==> config.mk <==
export PLATFORM = asap7
export DESIGN_NAME = register_file_sb
export DESIGN_NICKNAME = d
export VERILOG_FILES = /design/src/rtl/register_file_sb.sv
export SDC_FILE = /design/constraint.sdc
export NUM_CORES = 2
export LEC_CHECK = 0
export ABC_CLOCK_PERIOD_IN_PS = 337
export BUFFER_PORTS_ARGS = -buffer_cell BUFx2_ASAP7_75t_R
export CAP_MARGIN = 15
export CORE_MARGIN = 2
export CORE_UTILIZATION = 64
export CORNER = BC
export CTS_CLUSTER_DIAMETER = 50
export DETAILED_ROUTE_END_ITERATION = 7
export PLACE_DENSITY_LB_ADDON = 0.08
export SETUP_SLACK_MARGIN = 40.0
export SLEW_MARGIN = 20
export SYNTH_ARGS = -nofsm -noshare
export SYNTH_HDL_FRONTEND = slang
export SYNTH_SLANG_ARGS = --single-unit
==> constraint.sdc <==
# times in ps, capacitances in fF
create_clock -name i_clk -period 337 [get_ports i_clk]
set_clock_uncertainty 5 [all_clocks]
set_input_delay 67.4 -clock i_clk [delete_from_list [all_inputs] [get_ports i_clk]]
set_output_delay 67.4 -clock i_clk [all_outputs]
set_load 2 [all_outputs]
==> src/rtl/register_file_sb.sv <==
// Dual-read, single-write register file with a pending-write scoreboard for hazard detection.
// Optional same-cycle write-to-read forwarding is enabled by defining REGFILE_BYPASS_EN.
module register_file_sb #(
  parameter int DATA_W = 32,
  parameter int ADDR_W = 5,
  parameter int CNT_W  = 16
) (
  input  logic              i_clk,
  input  logic              i_rst_n,
  input  logic [ADDR_W-1:0] i_addr_Rs,
  input  logic [ADDR_W-1:0] i_addr_Rt,
  output logic [DATA_W-1:0] o_data_Rs,
  output logic [DATA_W-1:0] o_data_Rt,
  output logic              o_busy_Rs,
  output logic              o_busy_Rt,
  input  logic              i_con_Issue,
  input  logic [ADDR_W-1:0] i_addr_Dst,
  output logic              o_stall,
  input  logic              i_con_RegWr,
  input  logic [ADDR_W-1:0] i_addr_Rd,
  input  logic [DATA_W-1:0] i_data_Rd,
  output logic [CNT_W-1:0]  o_stall_cnt
);

  localparam int N_REGS = 2 ** ADDR_W;

  logic [DATA_W-1:0] r_regs [N_REGS];
  logic [N_REGS-1:0] r_pending;
  logic [CNT_W-1:0]  r_stall_cnt;

  logic w_wr_en;
  logic w_issue_req;
  logic w_issue_en;
  logic w_byp_rs;
  logic w_byp_rt;
  logic w_clear_now;
  logic w_stall;

  // Qualify with reset so nothing presented during reset leaks to the outputs.
  assign w_wr_en     = i_rst_n & i_con_RegWr & (i_addr_Rd != {ADDR_W{1'b0}});
  assign w_issue_req = i_rst_n & i_con_Issue & (i_addr_Dst != {ADDR_W{1'b0}});

`ifdef REGFILE_BYPASS_EN
  assign w_byp_rs    = w_wr_en & (i_addr_Rs == i_addr_Rd);
  assign w_byp_rt    = w_wr_en & (i_addr_Rt == i_addr_Rd);
  assign w_clear_now = w_wr_en & (i_addr_Dst == i_addr_Rd);
`else
  assign w_byp_rs    = 1'b0;
  assign w_byp_rt    = 1'b0;
  assign w_clear_now = 1'b0;
`endif

  assign w_stall     = w_issue_req & r_pending[i_addr_Dst] & ~w_clear_now;
  assign w_issue_en  = w_issue_req & ~w_stall;
  assign o_stall     = w_stall;
  assign o_stall_cnt = r_stall_cnt;

  // Read port A: forwarded writeback data, hardwired zero, or stored contents.
  always_comb begin
    o_data_Rs = {DATA_W{1'b0}};
    if (w_byp_rs) begin
      o_data_Rs = i_data_Rd;
    end else if (i_addr_Rs == {ADDR_W{1'b0}}) begin
      o_data_Rs = {DATA_W{1'b0}};
    end else begin
      o_data_Rs = r_regs[i_addr_Rs];
    end
  end

  // Read port B: same selection as port A.
  always_comb begin
    o_data_Rt = {DATA_W{1'b0}};
    if (w_byp_rt) begin
      o_data_Rt = i_data_Rd;
    end else if (i_addr_Rt == {ADDR_W{1'b0}}) begin
      o_data_Rt = {DATA_W{1'b0}};
    end else begin
      o_data_Rt = r_regs[i_addr_Rt];
    end
  end

  assign o_busy_Rs = r_pending[i_addr_Rs] & ~w_byp_rs;
  assign o_busy_Rt = r_pending[i_addr_Rt] & ~w_byp_rt;

  // Register storage; entry 0 is never written and stays zero.
  always_ff @(posedge i_clk or negedge i_rst_n) begin
    if (!i_rst_n) begin
      for (int i = 0; i < N_REGS; i++) begin
        r_regs[i] <= {DATA_W{1'b0}};
      end
    end else if (w_wr_en) begin
      r_regs[i_addr_Rd] <= i_data_Rd;
    end else begin
      r_regs[i_addr_Rd] <= r_regs[i_addr_Rd];
    end
  end

  // Scoreboard: the issue set is ordered after the writeback clear so a new producer wins.
  always_ff @(posedge i_clk or negedge i_rst_n) begin
    if (!i_rst_n) begin
      r_pending <= {N_REGS{1'b0}};
    end else begin
      if (w_wr_en) begin
        r_pending[i_addr_Rd] <= 1'b0;
      end
      if (w_issue_en) begin
        r_pending[i_addr_Dst] <= 1'b1;
      end
    end
  end

  // Saturating count of stalled cycles.
  always_ff @(posedge i_clk or negedge i_rst_n) begin
    if (!i_rst_n) begin
      r_stall_cnt <= {CNT_W{1'b0}};
    end else if (w_stall && (r_stall_cnt != {CNT_W{1'b1}})) begin
      r_stall_cnt <= r_stall_cnt + {{(CNT_W-1){1'b0}}, 1'b1};
    end else begin
      r_stall_cnt <= r_stall_cnt;
    end
  end

endmodule

==> Word level (Yosys, flattened, before mapping) <==
Cells that the tools add are included.
{ "op_classes": {"n_addsub": 1, "magnitude_cmp": 10, "n_eq_ne": 1, "muxes": 28, "bitwise_logic": 13, "reduce_logical": 8} }
{ "ops": {"columns": ["op", "n"], "rows": [
  ["$bwmux W1024", 2],
  ["$mux W1024", 1],
  ["$bmux W32 S5", 3],
  ["$mux W32", 11],
  ["$demux W32 S5", 1],
  ["$and A32 B32 Y32", 1],
  ["$not A32 Y32", 1],
  ["$or A32 B32 Y32", 1],
  ["$lt A5 B6 Y1 const B", 4],
  ["$ge A6 B6 Y1 const B", 3],
  ["$not A5 Y6", 3],
  ["$add A16 B1 Y16 const B", 1],
  ["$ne A16 B16 Y1 const B", 1],
  ["$bmux W1 S5", 3],
  ["$demux W1 S5", 2],
  ["$ge A5 B1 Y1 const B", 2],
  ["$logic_not A5 Y1", 2],
  ["$reduce_bool A5 Y1", 2],
  ["$and A1 B1 Y1", 6],
  ["$lt A6 B1 Y1 const B", 1],
  ["$mux W1", 5],
  ["$logic_and A1 B1 Y1", 4],
  ["$not A1 Y1", 1]
]} }
{ "word_totals": {"register_bits": 1072, "out_inout_bits": 83} }

==> Longest topological paths before layout <==
{ "logic_depth": {"word_depth": 9, "depth_mapped": 11, "depth_no_buf": 7} }

==> Least setup slack after synthesis <==
Ideal clock, no wire load.
{ "synth_timing": {"kind": "input port to output port", "from": "in i_addr_Rt[0]", "to": "out o_data_Rt[2]", "arrival_time_ps": 259.0, "required_time_ps": 264.6, "slack_ps": 5.6, "stages": 10, "path_cell_list": "BUFx2 > BUFx2 > BUFx2 > BUFx2 > NAND2x1 > OA211x2 > AO21x1 > AO21x1 > AO21x1 > AO21x1"} }
{ "synth_via": {"elab_chain_len": 5, "word_cells_on_any_way": 6, "classes_between": "mux (4); bitwise (1); reduce/logical (1)"} }
{ "synth_lines": {"columns": ["element", "line_no", "rtl"], "rows": [
  ["from (decl)", "11", "input logic [ADDR_W-1:0] i_addr_Rt,"],
  ["$not A5 Y6 (not written as such)", "78", "o_data_Rt = r_regs[i_addr_Rt];"],
  ["$bmux W32 S5", "78", null],
  ["$mux W32 (not written as such) (2 in a row)", "78", null],
  ["$mux W32 (*)", "75", "end else if (i_addr_Rt == {ADDR_W{1'b0}}) begin"],
  ["to (decl)", "13", "output logic [DATA_W-1:0] o_data_Rt,"]
]} }
Mark *: on every way between the ends. The rest lies on a longest branch, timed or not. The select of a mux whose other input is x is not followed.

==> Final worst setup path <==
{ "layout_timing": {"from": "in i_addr_Rs[0]", "to": "out o_data_Rs[12]"} }
{ "layout_via": {"elab_chain_len": 5, "word_cells_on_any_way": 6, "classes_between": "mux (4); bitwise (1); reduce/logical (1)"} }
{ "layout_lines": {"columns": ["element", "line_no", "rtl"], "rows": [
  ["from (decl)", "10", "input logic [ADDR_W-1:0] i_addr_Rs,"],
  ["$not A5 Y6 (not written as such)", "66", "o_data_Rs = r_regs[i_addr_Rs];"],
  ["$bmux W32 S5", "66", null],
  ["$mux W32 (not written as such) (2 in a row)", "66", null],
  ["$mux W32 (*)", "63", "end else if (i_addr_Rs == {ADDR_W{1'b0}}) begin"],
  ["to (decl)", "12", "output logic [DATA_W-1:0] o_data_Rs,"]
]} }
Marks and branches as above.

==> summary.txt <==
Timing
  – FMAX: around 2.8 GHz
  – Final Hold Fails: 0
  – Final WS setup: -21.0 ps
  – Final slew viol count: 10
  – Setup TNS: -474 ps
  – Min cycle time layout: ~360 ps
  – Period Utilization, post-route: 106%
  – Final setup viols: 58
  – Worst slew margin: -1.61%
  – Unrepaired setup endpoints after global routing: true
  – Final hold slack: between 15 and 20 ps
  – Worst-margin pin slew: around 330 ps

Hold path
  – HP Class: in -> async

Synthesis
  – Post-synth top flop: DFFASRHQNx1
  – Yosys reg bits: 1,071
  – Cell area after synthesis: between 1000 and 1500 sq um
  – Syn Inst Count: approximately 9,600
  – Synth cell types: 28
  – Sequential area share after synthesis: about 34%
  – Yosys warns: 1
  – Syn Area/Cell: 0.123 sq um
  – Async SR Flop Fraction: 100%

GRT
  – Total gr overflow: 0
  – GR peak layer: M2
  – Vias in the first global route: 86,400
  – GRT M2 Usage: 42.6%
  – Largest net degree at the start of global routing: ~110
  – GRT Util Overall: 19.1%
  – First-pass GRT wire length: 52,500 microns
  – M4 Usage GRT: 6.14%
  – M3 Use GR: around 40%

Placed design
  – Port Buffer Count: about 140
  – Routability congestion estimate: ~0.62
  – Place WS: -20.5 ps
  – Final HPWL DP: approximately 23,000 microns

Detailed routing
  – WL final: about 38,000 microns
  – Avg WL per Cell: approximately 3.3 microns
  – DRT antenna net count: 0
  – Vias: between 100k and 150k
  – Initial detailed-routing violation count: around 3,600
  – Drt via density: slightly below 9
  – DRT Pass-1 Iters: 5
  – DRC Markers: 0

Floorplanning
  – Die Height: approximately 47 microns
  – Die W: 47.0 microns
  – Num ports: around 140
  – DIE AREA: roughly 2200 sq um
  – Rows: around 160
  – Initial core utilization: about 65%
  – Core area: 1830 sq um

Clock network
  – Cts bufs inserted: just under 60
  – Clock Path Buffers: 3
  – Clock sinks: between 1,000 and 1,500
  – TritonCTS clock tree: built
  – H-tree lvl count: 2
  – Worst-Skew Late Latency: around 84 ps
  – CTS clk-pin slew, worst paths: approximately 17 ps
  – Root Driver: BUFx16f

Final layout
  – Commonest non-fill, non-tap cell in the layout: NAND2x1
  – Most frequent cells in the layout: NAND2x1 (1,562), OA211x2 (1,518), DFFASRHQNx1 (1,071), TIEHIx1 (1,071), NOR2x1 (1,013)
  – Final net count: 11,200
  – Util after Layout: between 70% and 80%
  – Synth-to-layout area growth: 14.7%
  – Antenna diode count: 0
  – Layout cell share with drive strength beyond 1: roughly two fifths
  – # fillers: about 9,400

Power
  – PwrDens: 15,700 nW/um^2
  – Power Total: 21.2 mW
  – Peak VDD IR: between 0.01 and 0.015 V
  – Leak: around 800 nW

Run status
  – Failing checks: max-slew violations, negative setup slack
  – Status: finished with violations

Worst setup path
  – CP startpoint: i_addr_Rs[0]
  – CP Max Fanout: 12
  – Reg2reg start: r_regs[159]
  – Cell mode on critical path: BUFx12f
  – Crit Path Class: in -> out
  – Crit path launch type: input port
  – CP bufs+invs: 5
  – CP peak stage delay: approximately 27 ps
  – Crit-path leading delay family: buffers and inverters
  – Worst EP required: about 260 ps
  – Slowest stage cell on the critical path: OA211x2
  – Worst-path cell chain: BUFx16f > BUFx12f > BUFx12f > BUFx12f > NAND2x1 > OA211x2 > OR3x1 > AND3x1 > OA21x2 > AO21x2 > BUFx3
  – Crit path DAT: between 200 and 300 ps
  – Worst setup EP type: output pin

Job
  – Max Cap Viol: 0
-- repair_timing --
item / in CTS / in global routing
hold buffers: 3 / 0
setup buffers: 444 / 107
pin swaps: 341 / 152
setup endpoints to repair: 67 / 67
gates cloned: 22 / 57
hold endpoints to repair: 1 / 0
gates resized for setup: 193 / 251
-- final timing paths --
path	to	slack (ps)	cells past startpoint
max reg2reg	r_regs[671]	73	8
min in group i_clk	r_pending[29]	16	3
min reg2reg	r_regs[992]	32	1
max in group asynchronous	r_regs[234]	115	5
min	o_stall_cnt[5]	16	4
max	o_data_Rs[12]	-21	11
-- state kept, by name (all words and copies together), names as in the netlist --
register	count
r_regs	1024
o_stall_cnt	16
r_pending	31
-- power breakdown --
group / switching, mW / internal (mW) / total (mW)
Clock: 1.83 / 2.66 / 4.49
Combinational: 3.84 / 5.23 / 9.08
Sequential: 1.62 / 6.04 / 7.67
Total: 7.30 / 13.9 / 21.2
-- cell usage after synthesis (all sizes together) (2+ instances only) --
library cell  number  area, sq um
NAND2           1573          138
AND3             229         20.0
AOI21             33         3.85
NAND3              2        0.321
OA21             481         49.1
OA211           1518          177
OR4               74         7.55
NOR2            1013         88.6
INV              824         36.1
AND4               8        0.816
DFFASRHQN       1071          406
OR3              444         38.8
OR2                4        0.350
AO21            1290          126
XNOR2             15         2.41
BUF              980         83.3
AND2              33         2.89
-- worst min-delay path: cells and delay by family --
family	cells	cell delay, ps
buffers and inverters	4	57
-- cell type report --
type                            count  area (sq um)  area share, %
Clock buffer                       84          29.5           2.18
Clock inverter                     22          2.17          0.160
Inverter                          824          36.5           2.69
Multi-Input combinational cell   6720           657           48.5
Sequential cell                  1071           406           30.0
Tap cell                          396          11.5          0.852
Tie cell                         1071          46.8           3.46
Timing Repair Buffer             1382           165           12.2
Timing Repair inverter              2         0.175         0.0129
-- per-layer routing --
layer	share of wire, %	vias up	wire length, microns
M1	-	34700	-
M2	26	55300	9840
M3	49	11800	18600
M4	21	1151	7750
M5	3.8	42	1420
M6	0.13	6	50
M7	0.016	-	6
-- cells by family (layout without fill, tap and decap cells) --
logic type             after synthesis  in the layout  share of synthesized area [%]
AO/OA/AOI/OAI                     3322           3322                           30.1
AND/OR/NAND/NOR                   3383           3383                           25.2
flip-flops                        1071           1071                           34.4
other                                1           1071                        0.00370
buffers and inverters             1804           2314                           10.1
XOR/XNOR                            15             15                          0.204
-- through the flow --
stage / instance area [sq um] / std cells
floorplan: 1240 / 10700
global placement: 1240 / 10800
detailed placement: 1240 / 10800
CTS: 1330 / 11400
global route: 1360 / 11600
finish: 1360 / 11600
No activity file was read; power rests on OpenSTA's default activity.
